**config.mk**
```make
export PLATFORM = ihp-sg13g2
export DESIGN_NAME = qam_symbol_packer
export DESIGN_NICKNAME = d
export VERILOG_FILES = /design/src/rtl/qam_symbol_packer_pkg.sv /design/src/rtl/qam_word_outreg.sv /design/src/rtl/qam_symbol_packer.sv
export SDC_FILE = /design/constraint.sdc
export NUM_CORES = 1
export LEC_CHECK = 0
export BUFFER_PORTS_ARGS = -buffer_cell sg13g2_buf_2
export CORE_ASPECT_RATIO = 1.75
export CORE_MARGIN = 35
export CORE_UTILIZATION = 57
export CTS_BUF_LIST = sg13g2_buf_8
export DETAILED_ROUTE_END_ITERATION = 8
export MAX_ROUTING_LAYER = Metal4
export PLACE_DENSITY = 0.9
export SLEW_MARGIN = 0
export SYNTH_ARGS = -nofsm -noshare
export SYNTH_HDL_FRONTEND = slang
export SYNTH_SLANG_ARGS = --single-unit
```
**constraint.sdc**
```tcl
create_clock -name clk -period 2.8 [get_ports clk]
set_clock_uncertainty 0.15 [all_clocks]
set_input_delay 0.56 -clock clk [delete_from_list [all_inputs] [get_ports clk]]
set_output_delay 0.56 -clock clk [all_outputs]
set_load 0.02 [all_outputs]
```
**src/rtl/qam_symbol_packer_pkg.sv**
```systemverilog
// qam_symbol_packer_pkg: symbol/word geometry shared by the QAM mapper and packer
package qam_symbol_packer_pkg;
  localparam int QSP_SYMBOL_BITWIDTH = 4;
  localparam int QSP_SYMS_PER_WORD = 8;
  localparam int QSP_WORD_W = QSP_SYMBOL_BITWIDTH * QSP_SYMS_PER_WORD;
endpackage

```
**src/rtl/qam_word_outreg.sv**
```systemverilog
// qam_word_outreg: output word register with valid/ready handshake and word counter
// Optional even parity output when QAM_PACK_PARITY_EN is defined.
module qam_word_outreg import qam_symbol_packer_pkg::*; #(
  parameter int W = QSP_WORD_W
) (
  input  logic         clk,
  input  logic         rst,
  input  logic         load,
  input  logic [W-1:0] load_word,
  input  logic [3:0]   load_nsym,
  input  logic         word_ready,
  output logic         out_free,
  output logic         word_valid,
  output logic [W-1:0] word,
  output logic [3:0]   word_nsym,
  output logic [15:0]  word_cnt
`ifdef QAM_PACK_PARITY_EN
  , output logic       word_parity
`endif
);
  assign out_free = !word_valid || word_ready;
  always_ff @(posedge clk or posedge rst) begin
    if (rst) begin
      word_valid <= 1'b0;
      word <= '0;
      word_nsym <= '0;
      word_cnt <= '0;
`ifdef QAM_PACK_PARITY_EN
      word_parity <= 1'b0;
`endif
    end else begin
      if (load) begin
        word <= load_word;
        word_nsym <= load_nsym;
`ifdef QAM_PACK_PARITY_EN
        word_parity <= ^load_word;
`endif
      end
      word_valid <= load || (word_valid && !word_ready);
      if (word_valid && word_ready) word_cnt <= word_cnt + 16'd1;
    end
  end
endmodule

```
**src/rtl/qam_symbol_packer.sv**
```systemverilog
// qam_symbol_packer: packs mapper symbols LSB-first into words, with flush of partial words
// Define QAM_PACK_PARITY_EN to add the word_parity output.
module qam_symbol_packer import qam_symbol_packer_pkg::*; #(
  parameter int SYMBOL_BITWIDTH = QSP_SYMBOL_BITWIDTH,
  parameter int SYMS_PER_WORD = QSP_SYMS_PER_WORD,
  localparam int W = SYMBOL_BITWIDTH * SYMS_PER_WORD
) (
  input  logic                       clk,
  input  logic                       rst,
  input  logic                       sym_valid,
  output logic                       sym_ready,
  input  logic [SYMBOL_BITWIDTH-1:0] symbol,
  input  logic                       flush,
  output logic                       word_valid,
  input  logic                       word_ready,
  output logic [W-1:0]               word,
  output logic [3:0]                 word_nsym,
  output logic [15:0]                word_cnt
`ifdef QAM_PACK_PARITY_EN
  , output logic                     word_parity
`endif
);
  localparam int CW = $clog2(SYMS_PER_WORD + 1);
  logic [W-1:0] acc_data, nxt_data;
  logic [CW-1:0] acc_cnt, nxt_cnt;
  logic flush_pending, accept, flush_eff, out_free, load;
  assign sym_ready = (acc_cnt != CW'(SYMS_PER_WORD)) && !flush_pending;
  // A full accumulator or an executing flush closes the word; it moves out only when the output is free.
  always_comb begin
    accept = sym_valid && sym_ready;
    nxt_data = accept ? acc_data | (W'(symbol) << (SYMBOL_BITWIDTH * int'(acc_cnt))) : acc_data;
    nxt_cnt = acc_cnt + CW'(accept);
    flush_eff = flush || flush_pending;
    load = out_free && (nxt_cnt == CW'(SYMS_PER_WORD) || (flush_eff && nxt_cnt != '0));
  end
  always_ff @(posedge clk or posedge rst) begin
    if (rst) begin
      acc_data <= '0;
      acc_cnt <= '0;
      flush_pending <= 1'b0;
    end else begin
      acc_data <= load ? '0 : nxt_data;
      acc_cnt <= load ? '0 : nxt_cnt;
      flush_pending <= !out_free && flush_eff;
    end
  end
  qam_word_outreg #(.W(W)) u_out (
    .clk(clk),
    .rst(rst),
    .load(load),
    .load_word(nxt_data),
    .load_nsym(4'(nxt_cnt)),
    .word_ready(word_ready),
    .out_free(out_free),
    .word_valid(word_valid),
    .word(word),
    .word_nsym(word_nsym),
    .word_cnt(word_cnt)
`ifdef QAM_PACK_PARITY_EN
    , .word_parity(word_parity)
`endif
  );
endmodule
```
**ihp-sg13g2_excerpts/config.mk**
```make
# From ihp-sg13g2/config.mk (excerpt)
# The design's config.mk overrides what is set with ?=.
export DONT_USE_CELLS += \
sg13g2_lgcp_1 \
sg13g2_sighold \
sg13g2_slgcp_1 \
sg13g2_dfrbp_2
export CORE_MARGIN ?= 17.5
export PLACE_DENSITY ?= 0.65
export MIN_ROUTING_LAYER    ?= Metal2
export MAX_ROUTING_LAYER    ?= Metal5
```
**ihp-sg13g2_excerpts/tech.lef**
```lef
# From ihp-sg13g2/lef/sg13g2_tech.lef (excerpt)
LAYER Metal2
  TYPE ROUTING ;
  DIRECTION VERTICAL ;
  PITCH 0.48 ;
  WIDTH 0.20 ;
END Metal2
LAYER Metal3
  TYPE ROUTING ;
  DIRECTION HORIZONTAL ;
  PITCH 0.42 ;
  WIDTH 0.20 ;
END Metal3
LAYER Metal4
  TYPE ROUTING ;
  DIRECTION VERTICAL ;
  PITCH 0.48 ;
  WIDTH 0.20 ;
END Metal4
LAYER Metal5
  TYPE ROUTING ;
  DIRECTION HORIZONTAL ;
  PITCH 0.42 ;
  WIDTH 0.20 ;
END Metal5
# From ihp-sg13g2/lef/sg13g2_stdcell.lef (excerpt)
SITE CoreSite
  CLASS CORE ;
  SIZE 0.48 BY 3.78 ;
END CoreSite
```
**ihp-sg13g2_excerpts/setRC.tcl**
```tcl
# From ihp-sg13g2/setRC.tcl (excerpt)
# Resistance in kohm and capacitance in pF, per um of wire. Final timing uses extracted values instead.
set_layer_rc -layer Metal2 -resistance 2.53519E-03 -capacitance 1.69121E-04
set_layer_rc -layer Metal3 -resistance 1.54329E-03 -capacitance 1.82832E-04
set_layer_rc -layer Metal4 -resistance 6.31424E-04 -capacitance 1.66454E-04
set_layer_rc -layer Metal5 -resistance 6.84051E-04 -capacitance 8.57431E-05
set_wire_rc -signal -resistance 2.07259E-03 -capacitance 1.73072E-04
set_wire_rc -clock -resistance 2.48603E-03 -capacitance 1.44812E-04
```
**ihp-sg13g2_excerpts/cells.lib**
```liberty
/* Parts of the Liberty data used for synthesis and timing (excerpt, values as in the source).
   Cells: for some kinds of gate, the type with the most instances after synthesis of run 1. Some
   cells of the worst setup path after layout of run 1 are included. Some of that path's arcs have
   their delay table, in full. Everything else is left out. */
/* ihp-sg13g2/lib/sg13g2_stdcell_typ_1p20V_25C.lib */
library (sg13g2_stdcell_typ_1p20V_25C) {
  delay_model : table_lookup;
  capacitive_load_unit (1,pf);
  leakage_power_unit : "1pW";
  time_unit : "1ns";
  voltage_unit : "1V";
  nom_temperature : 25;
  nom_voltage : 1.2;
  operating_conditions (sg13g2_stdcell_typ_1p20V_25C) {
    process : 1;
    temperature : 25;
    voltage : 1.2;
  }
  lu_table_template (TIMING_DELAY_7x7ds1) {
    variable_1 : input_net_transition;
    variable_2 : total_output_net_capacitance;
  }
  cell (sg13g2_a21o_1) {
    area : 12.7008;
    cell_leakage_power : 158.296;
    pin (X) {
      direction : "output";
      function : "((A1*A2)+B1)";
      max_capacitance : 0.3;
    }
    pin (A1) {
      direction : "input";
      capacitance : 0.00271758;
      rise_capacitance : 0.00270998;
      fall_capacitance : 0.00272519;
    }
    pin (A2) {
      direction : "input";
      capacitance : 0.00280734;
      rise_capacitance : 0.00285139;
      fall_capacitance : 0.00276328;
    }
    pin (B1) {
      direction : "input";
      capacitance : 0.00263163;
      rise_capacitance : 0.00269596;
      fall_capacitance : 0.00256731;
    }
  }
  cell (sg13g2_dfrbpq_1) {
    area : 48.9888;
    cell_leakage_power : 510.516;
    pin (Q) {
      direction : "output";
      function : "IQ";
      max_capacitance : 0.3;
    }
    pin (CLK) {
      direction : "input";
      capacitance : 0.00276968;
      rise_capacitance : 0.00296935;
      fall_capacitance : 0.00253673;
    }
    pin (D) {
      direction : "input";
      capacitance : 0.00141962;
      rise_capacitance : 0.00140953;
      fall_capacitance : 0.00142972;
    }
    pin (RESET_B) {
      direction : "input";
      capacitance : 0.00508666;
      rise_capacitance : 0.00509659;
      fall_capacitance : 0.00507838;
    }
    ff (IQ,IQN) {
      clear : "RESET_B'";
      clocked_on : "CLK";
      next_state : "D";
    }
  }
  cell (sg13g2_mux2_1) {
    area : 18.144;
    cell_leakage_power : 246.339;
    pin (X) {
      direction : "output";
      function : "(!S*A0)+(S*A1)";
      max_capacitance : 0.3;
    }
    pin (A0) {
      direction : "input";
      capacitance : 0.00278055;
      rise_capacitance : 0.00282301;
      fall_capacitance : 0.00273808;
    }
    pin (A1) {
      direction : "input";
      capacitance : 0.00288461;
      rise_capacitance : 0.0029269;
      fall_capacitance : 0.00284232;
    }
    pin (S) {
      direction : "input";
      capacitance : 0.00505031;
      rise_capacitance : 0.00509659;
      fall_capacitance : 0.00500403;
    }
  }
  cell (sg13g2_nand4_1) {
    area : 10.8864;
    pin (Y) {
      direction : "output";
      function : "!(A*B*C*D)";
      max_capacitance : 0.3;
      timing () {
        related_pin : "C";
        timing_sense : negative_unate;
        timing_type : combinational;
        cell_fall (TIMING_DELAY_7x7ds1) {
          index_1 ("0.0186, 0.0966, 0.174, 0.3294, 0.6408, 1.263, 2.5074");
          index_2 ("0.001, 0.0234, 0.039, 0.0648, 0.108, 0.18, 0.3");
          values ( \
            "0.0791897, 0.257114, 0.379621, 0.581898, 0.920276, 1.48483, 2.42468", \
            "0.10484, 0.287102, 0.410026, 0.612881, 0.951772, 1.51633, 2.45636", \
            "0.122763, 0.31317, 0.436788, 0.639716, 0.978718, 1.5433, 2.48382", \
            "0.149237, 0.359991, 0.487556, 0.692292, 1.03187, 1.59691, 2.53813", \
            "0.184844, 0.43981, 0.57861, 0.793643, 1.13878, 1.70466, 2.64554", \
            "0.231357, 0.56474, 0.728882, 0.968928, 1.3381, 1.91894, 2.86522", \
            "0.305536, 0.750595, 0.96008, 1.24848, 1.67121, 2.30329, 3.28792" \
          );
        }
      }
    }
    pin (A) {
      direction : "input";
      capacitance : 0.00287103;
      rise_capacitance : 0.00290247;
      fall_capacitance : 0.00283958;
    }
    pin (B) {
      direction : "input";
      capacitance : 0.00301034;
      rise_capacitance : 0.00310698;
      fall_capacitance : 0.00291369;
    }
    pin (C) {
      direction : "input";
      capacitance : 0.00302907;
      rise_capacitance : 0.00313842;
      fall_capacitance : 0.00291972;
    }
    pin (D) {
      direction : "input";
      capacitance : 0.00299934;
      rise_capacitance : 0.00312127;
      fall_capacitance : 0.00287742;
    }
  }
  cell (sg13g2_nor2b_1) {
    area : 9.072;
    cell_leakage_power : 130.258;
    pin (Y) {
      direction : "output";
      function : "!(A+!B_N)";
      max_capacitance : 0.3;
    }
    pin (A) {
      direction : "input";
      capacitance : 0.00292348;
      rise_capacitance : 0.00299738;
      fall_capacitance : 0.00284958;
    }
    pin (B_N) {
      direction : "input";
      capacitance : 0.00226593;
      rise_capacitance : 0.00229613;
      fall_capacitance : 0.00223574;
    }
  }
  cell (sg13g2_nor4_2) {
    area : 21.7728;
    pin (Y) {
      direction : "output";
      function : "!(A+B+C+D)";
      max_capacitance : 0.6;
      timing () {
        related_pin : "D";
        timing_sense : negative_unate;
        timing_type : combinational;
        cell_rise (TIMING_DELAY_7x7ds1) {
          index_1 ("0.0186, 0.0966, 0.174, 0.3294, 0.6408, 1.263, 2.5074");
          index_2 ("0.001, 0.0468, 0.078, 0.1296, 0.216, 0.36, 0.6");
          values ( \
            "0.0622659, 0.339914, 0.524625, 0.829638, 1.33947, 2.18925, 3.60652", \
            "0.0865372, 0.365531, 0.550956, 0.856861, 1.36738, 2.21835, 3.6346", \
            "0.10441, 0.392836, 0.578081, 0.88404, 1.39485, 2.24543, 3.66182", \
            "0.129409, 0.45039, 0.636735, 0.941819, 1.453, 2.30386, 3.72115", \
            "0.166101, 0.55329, 0.753328, 1.06395, 1.57442, 2.42375, 3.84058", \
            "0.220015, 0.705173, 0.942359, 1.28658, 1.81679, 2.66525, 4.07752", \
            "0.301002, 0.919793, 1.21571, 1.63282, 2.23821, 3.14494, 4.57077" \
          );
        }
      }
    }
    pin (A) {
      direction : "input";
      capacitance : 0.00575888;
      rise_capacitance : 0.00569235;
      fall_capacitance : 0.0058254;
    }
    pin (B) {
      direction : "input";
      capacitance : 0.00571716;
      rise_capacitance : 0.00569981;
      fall_capacitance : 0.0057345;
    }
    pin (C) {
      direction : "input";
      capacitance : 0.00567206;
      rise_capacitance : 0.00570015;
      fall_capacitance : 0.00564397;
    }
    pin (D) {
      direction : "input";
      capacitance : 0.00553397;
      rise_capacitance : 0.00571868;
      fall_capacitance : 0.00534926;
    }
  }
}
```
* After elaboration in Yosys (flattened, before gate mapping)
Index checks and enable logic that the tools add are counted. Widths: inputs -> output; s select.
Cells by class: add/subtract/negate cells 2, equality and inequality tests 2, shift operators 1, mux-type cells 3, bitwise logic cells 1, reduce and logical (&&, ||, !) cells 16
Operators with widths (number):
- $mux 32 | 2
- $or 32x32->32 | 1
- $shl 4x6->32 | 1
- $add 16x1->16 const B | 1
- $logic_and 1x1->1 | 7
- $add 4x1->4 | 1
- $eq 4x4->1 const B | 1
- $logic_not 1->1 | 4
- $logic_or 1x1->1 | 4
- $mux 4 | 1
- $ne 4x4->1 const B | 1
- $reduce_bool 4->1 | 1
Storage, ports and cells: flip-flop bits (word level) 90, output and inout port bits 54, logic and storage cells 32

* Longest topological paths before layout
Gate-level depths: netlist of run 1.
depth after elaboration 9, mapped depth 7

* Cells and area by module
Synthesis of run 1 repeated with hierarchy kept, for this count alone.
Unflattened totals: cells, all modules 334, area total of the unflattened synthesis 7395.4 um2
Modules (own cells, without submodules):
- qam_word_outreg | instances 1, cells an instance 136, area an instance 3766.7 um2
- qam_symbol_packer | instances 1, cells an instance 198, area an instance 3628.7 um2

* Worst setup path before layout of run 1
No wires, ideal clock.
path type input -> register, start input port word_ready, end register u_out.word_cnt[15], setup time 124 ps, data arrival time 1336 ps, required time 2526 ps, setup slack 1189 ps, stages 4, cell sequence nand4_1 nor4_2 nand4_1 xnor2_1
Between the ends: cells in the longest elaborated chain, start to end 1
RTL lines:
- from (decl) | line qam_symbol_packer.sv:15 | input logic word_ready,
- $logic_and 1x1->1 | line qam_word_outreg.sv:40 | if (word_valid && word_ready) word_cnt <= word_cnt + 16'd1;
- to (signal assigned) | line qam_word_outreg.sv:40
- to (decl) | line qam_word_outreg.sv:16 | output logic [15:0] word_cnt
No other way between the ends. A chain may end at the register's enable or synchronous reset.

* Worst setup path after layout of run 1
start register acc_cnt[1], end register u_out.word[12]
Between the ends: cells in the longest elaborated chain, start to end 8, elaborated cells between the ends (all ways) 12
RTL lines:
- from (decl) | line qam_symbol_packer.sv:25 | logic [CW-1:0] acc_cnt, nxt_cnt;
- from (signal assigned) | line qam_symbol_packer.sv:43 | acc_cnt <= load ? '0 : nxt_cnt;
- $ne 4x4->1 | line qam_symbol_packer.sv:27 | assign sym_ready = (acc_cnt != CW'(SYMS_PER_WORD)) && !flush_pending;
- $logic_and 1x1->1 | line qam_symbol_packer.sv:27
- $logic_and 1x1->1 | line qam_symbol_packer.sv:30 | accept = sym_valid && sym_ready;
- $add 4x1->4 | line qam_symbol_packer.sv:32 | nxt_cnt = acc_cnt + CW'(accept);
- $reduce_bool 4->1 | line qam_symbol_packer.sv:34 | load = out_free && (nxt_cnt == CW'(SYMS_PER_WORD) || (flush_eff && nxt_cnt != '0));
- $logic_and 1x1->1 | line qam_symbol_packer.sv:34
- $logic_or 1x1->1 | line qam_symbol_packer.sv:34
- $logic_and 1x1->1 | line qam_symbol_packer.sv:34
- to (signal assigned) | line qam_word_outreg.sv:33 | word <= load_word;
- to (decl) | line qam_word_outreg.sv:14 | output logic [W-1:0] word,
Several ways; a longest one is shown, not always the timed one.

* Cells and area after synthesis of run 1, for the excerpt's cell types
Instances and area:
- dfrbpq_1 | number 90, total area 4409.0 um2
- nor2b_1 | number 39, total area 353.8 um2
- mux2_1 | number 37, total area 671.3 um2
- a21o_1 | number 32, total area 406.4 um2
- nand4_1 | number 7, total area 76.2 um2
- nor4_2 | number 2, total area 43.5 um2
- other types (19) | number 77, total area 959.8 um2
- all cells | number 284, total area 6920.1 um2

* Slew, load and delay along the final worst setup path of run 1
With extracted wires. A load is pins plus wire; the timer also models wire resistance, so a delay can differ from the table's value at that load.
Launch: path type register -> register, clock arrival at the launching flip-flop 0.2267 ns
Arc by arc:
- dfrbpq_1 | arc CLK->Q, edges rise->rise, input wire delay 0.0000 ns, input slew 0.0308 ns, output load 0.0147 pF, cell delay 0.2021 ns, output arrival 0.4288 ns
- buf_1 | arc A->X, edges rise->rise, input wire delay 0.0002 ns, input slew 0.0682 ns, output load 0.0400 pF, cell delay 0.1830 ns, output arrival 0.6119 ns
- nand4_1 | arc C->Y, edges rise->fall, input wire delay 0.0006 ns, input slew 0.1682 ns, output load 0.0089 pF, cell delay 0.1886 ns, output arrival 0.8011 ns
- mux2_1 | arc S->X, edges fall->fall, input wire delay 0.0002 ns, input slew 0.1430 ns, output load 0.0117 pF, cell delay 0.1836 ns, output arrival 0.9850 ns
- nor4_2 | arc D->Y, edges fall->rise, input wire delay 0.0002 ns, input slew 0.0592 ns, output load 0.0351 pF, cell delay 0.2817 ns, output arrival 1.2668 ns
- buf_1 | arc A->X, edges rise->rise, input wire delay 0.0013 ns, input slew 0.3418 ns, output load 0.0378 pF, cell delay 0.2444 ns, output arrival 1.5125 ns
- buf_1 | arc A->X, edges rise->rise, input wire delay 0.0001 ns, input slew 0.1603 ns, output load 0.0419 pF, cell delay 0.2184 ns, output arrival 1.7310 ns
- mux2_1 | arc S->X, edges rise->fall, input wire delay 0.0005 ns, input slew 0.1761 ns, output load 0.0022 pF, cell delay 0.1973 ns, output arrival 1.9288 ns
At the end point: data arrival time 1.9288 ns, required time 2.7603 ns, setup slack 0.8315 ns

==> flow_summary.toml, run 1 <==
[route]
drtIter0Drc = 155
wl_per_cell_um = 31.49
drc = 0
final_antenna_net_count = 0
wl_metal2_um = 7060
drt-total-wl_um = 12280
wl_metal3_um = 4997
detail_route.vias_per_cell = 6.208
wl_metal4_um = 223
vias = 2421
drtPass1Iterations = 4

[synthesis]
syn_area_mm2 = 0.006920
synth_cell_types = 25
synth-compound-area-share_pct = 6.397
synth_warnings = 1
avgSynthCellArea_um2 = 24.37
yosys.area_share.simple_pct = 12.30
synth.mux.area_fraction_pct = 9.701
synth_seq_cells = 90
synth_nets = 293
netlist_instances = 284
synth_comb_area_leader = "simple AND/OR/NAND/NOR gates"
yosys.area_share.xor_xnor_pct = 3.776
yosysSeqAreaShare_pct = 63.71

[clocking]
cts.sinks = 90
post-cts-setup-buffers = 0
cts_resized = 0
cts_tree = "done"
cts_max_path_buffers = 2
cts_root_buf = "buf_8"
clock_latency_ns = 0.23
path_clk_slew_ns = 0.03
htree_num_levels = 4
cts_made_buffers = 17
cts_hold_buf = 0

[sta]
relSlewSlack_pct = 83.30
worstMarginPinSlew_ns = 0.4187
tns_ns = 0
post-route-period-util_pct = 70.30
setup_violations = 0
report.final.slew_viol_count = 0
rsz0062_at_grt = "no"
setup_slack_ns = 0.8315
post-route-min-period_ns = 1.968
finalHoldViolCount = 0
fmax_ghz = 0.5080
drv_fanout = 1

[layout]
drive_gt1_share_pct = 21.03
syn2layout_area_growth_pct = 13.84
layout_commonest_cell = "dfrbpq_1"
final_cells = 390
fin_nets = 395
finish.utilization_pct = 67.83
most-common-layout-cells = "dfrbpq_1 (90), buf_2 (62), nor2b_1 (39), mux2_1 (37), a21o_1 (32)"
n_antenna_cell = 0

[power]
power_mw = 3.887
p_per_area_mw_per_mm2 = 493.4
ir_drop_v = 0.004379
p_leak_nw = 287.9

[floorplan]
initial_utilization_pct = 59.58
pin_count = 63
core-area_mm2 = 0.01161
die_area_mm2 = 0.03307
die_h_um = 215.8
core.rowCount = 37
fp.dieW_um = 153.3
nWellTaps = 0

[worst_hold_path]
hp-class = "flip-flop to flip-flop"

[placement]
pre_cts_slack_ns = 0.6679
dp.cells = 367
gp_congestion = 0.6377
hpwl_um = 9657
portBuffers = 62

[worst_setup_path]
critPathKind = "flip-flop to flip-flop"
critPathRequiredTime_ns = 2.76
start_kind = "flip-flop"
worstPathMaxFanout = 8
end_kind = "flip-flop"
critPathArrivalTime_ns = 1.93

[grt]
grt_pass1_wl_um = 18220
antenna_found_initial = 0
grt_max_degree = 17
grt_pass1_vias = 2506
grt_usage_pct = 7.069
gr-total-overflow = 0

[status]
status = "finished with violations"
violations = "max-fanout violations"

[job]
cap_violations = 0
[worst paths after layout]
kind | from | to | slack (ns) | cells after the start
worst min-delay path | u_out.word_cnt[15] | u_out.word_cnt[15] | 0.13 | 1
worst max-delay path | acc_cnt[1] | u_out.word[12] | 0.83 | 7
worst min register to register | u_out.word_cnt[15] | u_out.word_cnt[15] | 0.13 | 1
min in group asynchronous | rst | acc_data[22] | 0.49 | 2
worst max register to register | acc_cnt[1] | u_out.word[12] | 0.83 | 7
max in group asynchronous | rst | u_out.word[11] | 1.25 | 5
[state kept, by name (all words and copies together) (netlist names)]
register          count
acc_data             32
acc_cnt               4
u_out.word           32
u_out.word_nsym       4
u_out.word_cnt       16
u_out.word_valid      1
flush_pending         1
[cell type report]
class,instances,area [um^2]
clock inverter,6,32.66
fill,507,3736
sequential,90,4409
timing repair buffer,93,787.5
clock buffer,17,401.0
inverter,4,21.77
multi-input combinational,180,2226
[worst max-delay path, stage by stage, from the launching register on]
cell	delay (ns)
dfrbpq_1	0.20
buf_1	0.18
nand4_1	0.19
mux2_1	0.18
nor4_2	0.28
buf_1	0.24
buf_1	0.22
mux2_1	0.20
[metal layers]
metal | share of wire (%) | vias to the layer above | track usage, %
Metal5 | 0 | - | -
Metal4 | 1.8 | 0 | 0.1217
Metal3 | 41 | 34 | 7.325
Metal2 | 57 | 1118 | 13.69
Metal1 | - | 1269 | -
[power by group]
part / internal [mW] / switching [mW] / total [mW]
sequential: 2.16 / 0.111 / 2.27
clock: 0.448 / 0.304 / 0.752
combinational: 0.427 / 0.433 / 0.860
[synth_stat cells, drive strengths merged]
cell type	number	share of area [%]
dfrbpq	90	64
nor2b	39	5.1
mux2	37	9.7
a21o	32	5.9
xnor2	14	2.9
buf	10	3.8
nand2	9	0.94
nor4	9	1.7
nor3	8	1.2
nand4	7	1.1
nand2b	5	0.66
inv	4	0.31
nand3	4	0.52
nor2	4	0.42
xor2	4	0.84
o21ai	3	0.39
or2	2	0.26
a21oi	1	0.13
and4	1	0.21
nand3b	1	0.18
[stage by stage]
stage	hold WS (ns)	instance area, um^2
final	0.1308	7878
after global routing	0.1541	7878
after CTS	0.1405	7878
after detailed placement	0.1254	7444
after global placement	0.1227	7444
after floorplan	0.1703	6920
[kinds of logic after synthesis]
group           after synthesis
flops                        90
buf+inv                      14
xor+xnor                     18
compound gates               36
simple gates                 89
mux                          37
Power figures use the tool's default switching activity.
==> run 2: changes to the inputs <==
clock period = 1.9 ns   (was 2.8 ns; I/O delays follow)
==> run 2 against run 1 <==
The flow still finishes with violations (max-fanout violations). Total power increased by 48%. Maximum frequency increased by 23%. Critical path depth increased by 1. Worst setup slack lost 0.54 ns. Global-route usage is essentially flat.
==> flow_summary.toml, run 2 (synthesis results as in run 1) <==
[placement]
portBuffers = 62
hpwl_um = 9955
gp_congestion = 0.6442

[floorplan]
die_area_mm2 = 0.03307
core-area_mm2 = 0.01161
initial_utilization_pct = 59.58
core.rowCount = 37
fp.dieW_um = 153.3
die_h_um = 215.8
pin_count = 63
nWellTaps = 0

[layout]
layout_commonest_cell = "dfrbpq_1"
fin_nets = 402
most-common-layout-cells = "dfrbpq_1 (90), buf_2 (63), nor2b_1 (39), mux2_1 (37), buf_1 (37)"
syn2layout_area_growth_pct = 14.63
drive_gt1_share_pct = 21.16
finish.utilization_pct = 68.30
n_antenna_cell = 0
reg_top3 = "acc_data x32, u_out.word x32, u_out.word_cnt x16"

[grt]
gr-total-overflow = 0
grt_pass1_vias = 2479
grt_pass1_wl_um = 18140
grt_usage_pct = 7.028
antenna_found_initial = 0
grt_max_degree = 17

[worst_setup_path]
rr_startpoint = "acc_cnt[0]"
start_kind = "flip-flop"
critPathRequiredTime_ns = 1.85
rrSetupSlack_ns = 0.29
critPathArrivalTime_ns = 1.56
r2r_cells = 8
critPathKind = "flip-flop to flip-flop"
worstPathMaxFanout = 8
rr_endpoint = "acc_data[28]"
end_kind = "flip-flop"

[clocking]
cts_hold_buf = 0
cts_tree = "done"
cts.sinks = 90
path_clk_slew_ns = 0.03
cts_max_path_buffers = 2
cts_made_buffers = 17
htree_num_levels = 4
cts_root_buf = "buf_8"
cts_resized = 0
post-cts-setup-buffers = 0
clock_latency_ns = 0.23

[route]
wl_per_cell_um = 30.95
final_antenna_net_count = 0
vias = 2411
drc = 0
drt-total-wl_um = 12290
drtPass1Iterations = 4
drtIter0Drc = 185
detail_route.vias_per_cell = 6.073

[sta]
rsz0062_at_grt = "no"
report.final.slew_viol_count = 0
post-route-min-period_ns = 1.605
tns_ns = 0
fmax_ghz = 0.6229
worstMarginPinSlew_ns = 0.4189
post-route-period-util_pct = 84.49
drv_fanout = 1
relSlewSlack_pct = 83.29
setup_violations = 0
finalHoldViolCount = 0

[job]
cap_violations = 0

[power]
p_leak_nw = 289.6
p_per_area_mw_per_mm2 = 726.1
ir_drop_v = 0.006990

[status]
violations = "max-fanout violations"
status = "finished with violations"

[worst_hold_path]
holdPathEnd = "u_out.word_cnt[15]"
hp-class = "flip-flop to flip-flop"
hp-start = "u_out.word_cnt[15]"
hold-path-cell-count = 1
-- run 2: cell count changes in the layout (fill, tap and decap cells not counted), sizes merged --
cell	change
buf	+7
-- run 2: cell type report --
class	instances	area, um^2
sequential	90	4409
fill	489	3681
multi-input combinational	180	2226
timing repair buffer	100	840.1
clock buffer	17	401.0
clock inverter	6	32.66
inverter	4	23.59
-- run 2: through the flow --
| step | area, um^2 | worst slack, ns | std cells | power [mW] | hold WS (ns) |
|---|---|---|---|---|---|
| final | 7933 | 0.2946 | 397 | 5.760 | 0.1350 |
| after global routing | 7933 | 0.2267 | 397 | 5.985 | 0.1543 |
| after CTS | 7933 | 0.3043 | 397 | 5.807 | 0.1454 |
| after detailed placement | 7499 | 0.1646 | 374 | 4.704 | 0.1336 |
| after global placement | 7499 | 0.2231 | 374 | 4.651 | 0.1279 |
| after floorplan | 6922 | 0.3768 | 284 | 4.404 | 0.1703 |
-- run 2: power by group --
| part | switching [mW] | total, mW | internal, mW |
|---|---|---|---|
| logic | 0.647 | 1.29 | 0.645 |
| registers | 0.171 | 3.36 | 3.19 |
| clock network | 0.448 | 1.11 | 0.660 |
| total | 1.27 | 5.76 | 4.49 |
-- run 2: how the worst max path moves through the flow --
stage | slack [ns] | depth (start not counted) | startpoint | to
2_1_floorplan | 0.38 | 1 | rst | acc_cnt[0]
3_3_place_gp | 0.22 | 7 | sym_valid | u_out.word[12]
3_5_place_dp | 0.16 | 7 | sym_valid | u_out.word[9]
4_1_cts | 0.30 | 6 | acc_cnt[2] | u_out.word[9]
5_1_grt | 0.23 | 8 | acc_cnt[0] | acc_data[24]
6_report | 0.29 | 8 | acc_cnt[0] | acc_data[28]
-- run 2: worst max-delay path: stages (launching register included) --
cell and delay [ns]:
dfrbpq_1 0.20, buf_1 0.12, or2_1 0.17, nor4_1 0.22
nor4_2 0.09, buf_1 0.13, buf_1 0.18, buf_1 0.14
nor2b_1 0.07
-- run 2: metal layers --
layer	wire length, um	track usage (%)	up-vias
Metal1	-	-	1283
Metal2	6935	13.44	1089
Metal3	5078	7.503	39
Metal4	272	0	0
Metal5	0	-	-
==> run 3: changes to the inputs <==
clock period = 1.5 ns   (was 1.9 ns; I/O delays follow)
==> run 3 against run 2 <==
The run still ends with max-fanout violations unresolved. Clock power grew 27%. Global-route usage up 0.58 points. First-iteration DRC count fell by 0.54%. Maximum frequency rose by 15%. Hold slack worse by 0.020 ns. Worst setup slack got worse by 0.19 ns. Cell count up 5.0%. Register-to-register slack worse by 0.19 ns. Combinational power rose by 47%. Clock-buffer cell count stayed put. Largest cell class unchanged.
==> flow_summary.toml, run 3 (synthesis results as in run 1) <==
[power]
ir_drop_v = 0.01299
p_per_area_mw_per_mm2 = 917.4
p_leak_nw = 276.6
power_mw = 7.563

[grt]
gr-total-overflow = 0
grt_max_degree = 17
antenna_found_initial = 0
grt_pass1_wl_um = 19970
grt_pass1_vias = 2709
grt_usage_pct = 7.603

[job]
cap_violations = 0

[worst_hold_path]
hp-class = "primary input to flip-flop"
hold-path-cell-count = 3

[sta]
tns_ns = 0
worstMarginPinSlew_ns = 0.2385
report.final.slew_viol_count = 0
hold_ws_ns = 0.1147
setup_violations = 0
rsz0062_at_grt = "no"
post-route-period-util_pct = 92.74
drv_fanout = 1
relSlewSlack_pct = 90.49
finalHoldViolCount = 0
post-route-min-period_ns = 1.391
fmax_ghz = 0.7188

[layout]
syn2layout_area_growth_pct = 19.14
reg_top3 = "acc_data x32, u_out.word x32, u_out.word_cnt x16"
layout_commonest_cell = "dfrbpq_1"
n_antenna_cell = 0
drive_gt1_share_pct = 23.26
fin_nets = 422
most-common-layout-cells = "dfrbpq_1 (89), buf_2 (69), buf_1 (45), nor2b_1 (39), mux2_1 (37)"
design_area_mm2 = 0.008245

[route]
wl_metal4_um = 240
drt-total-wl_um = 13160
vias = 2590
wl_metal2_um = 7703
drtIter0Drc = 184
detail_route.vias_per_cell = 6.211
drtPass1Iterations = 4
wl_metal3_um = 5219
wl_per_cell_um = 31.57
final_antenna_net_count = 0
drc = 0

[floorplan]
fp.dieW_um = 153.3
die_area_mm2 = 0.03307
core-area_mm2 = 0.01161
core.rowCount = 37
initial_utilization_pct = 59.58
nWellTaps = 0
pin_count = 63
die_h_um = 215.8

[status]
status = "finished with violations"
violations = "max-fanout violations"

[placement]
dpl_cell_area_mm2 = 0.007807
portBuffers = 62
hpwl_um = 10230
gp_congestion = 0.6315

[worst_setup_path]
crit_top_cell = "buf_8"
critPathArrivalTime_ns = 1.34
end_kind = "flip-flop"
critPathKind = "flip-flop to flip-flop"
r2r_cells = 8
start_kind = "flip-flop"
critPathSlowestCell = "dfrbpq_1"
critPathRequiredTime_ns = 1.45
worstPathMaxFanout = 8
cpPeakStageDelay_ns = 0.25
path_cells = "inv_1 > nor4_1 > nor4_2 > buf_8 > buf_16 > buf_8 > buf_1 > nor2b_1"

[clocking]
cts_tree = "done"
cts_max_path_buffers = 2
cts_made_buffers = 17
path_clk_slew_ns = 0.03
cts_root_buf = "buf_8"
post-cts-setup-buffers = 0
htree_num_levels = 4
clock_latency_ns = 0.23
cts.sinks = 90
[run 3: cell count changes in the layout (fill, tap and decap cells not counted), sizes merged]
cell | before | now
buf | 117 | 137
[run 3: metrics by stage]
stage / utilization [%] / std cells / setup slack, ns
2_1_floorplan: - / 284 / 0.05680
3_3_place_gp: 67.22 / 394 / -0.001099
3_5_place_dp: 67.22 / 394 / -0.04770
4_1_cts: 70.96 / 417 / 0.04951
5_1_grt: 70.99 / 417 / 0.02612
6_report: 70.99 / 417 / 0.1089
[run 3: path summary, 6_finish.rpt]
path,startpoint,endpoint,slack [ns]
worst max register to register,acc_cnt[3],acc_data[12],0.11
max in group asynchronous,rst,u_out.word[27],0.57
worst min register to register,u_out.word_cnt[15],u_out.word_cnt[15],0.14
worst max-delay path,acc_cnt[3],acc_data[12],0.11
worst min-delay path,flush,flush_pending,0.11
min in group asynchronous,rst,u_out.word[10],0.33
[run 3: per-layer routing]
metal / vias up / part of all wire [%] / GRT usage, %
Metal3: 44 / 40 / 7.859
Metal1: 1325 / - / -
Metal4: 0 / 1.8 / 0
Metal2: 1221 / 59 / 14.88
Metal5: - / 0 / -
[run 3: repair_timing]
action / 4_1_cts / 5_1_grt
hold buffers: 0 / 0
resized for setup: 0 / 2
setup endpoints to repair: 0 / 13
[run 3: layout make-up]
type	instances	area (um^2)
sequential	90	4411
multi-input combinational	180	2226
clock inverter	6	32.66
fill	471	3369
inverter	4	23.59
timing repair buffer	120	1150
clock buffer	17	401.0
[run 3: where the power goes]
part | internal, mW | switching (mW)
clock network | 0.836 | 0.578
logic | 1.01 | 0.881
registers | 4.04 | 0.221
total | 5.88 | 1.68
[run 3: critical path: cells and delay by family (launching register included)]
kind / cells / cell delay [ns]
flops: 1 / 0.25
buf+inv: 5 / 0.44
simple gates: 3 / 0.43
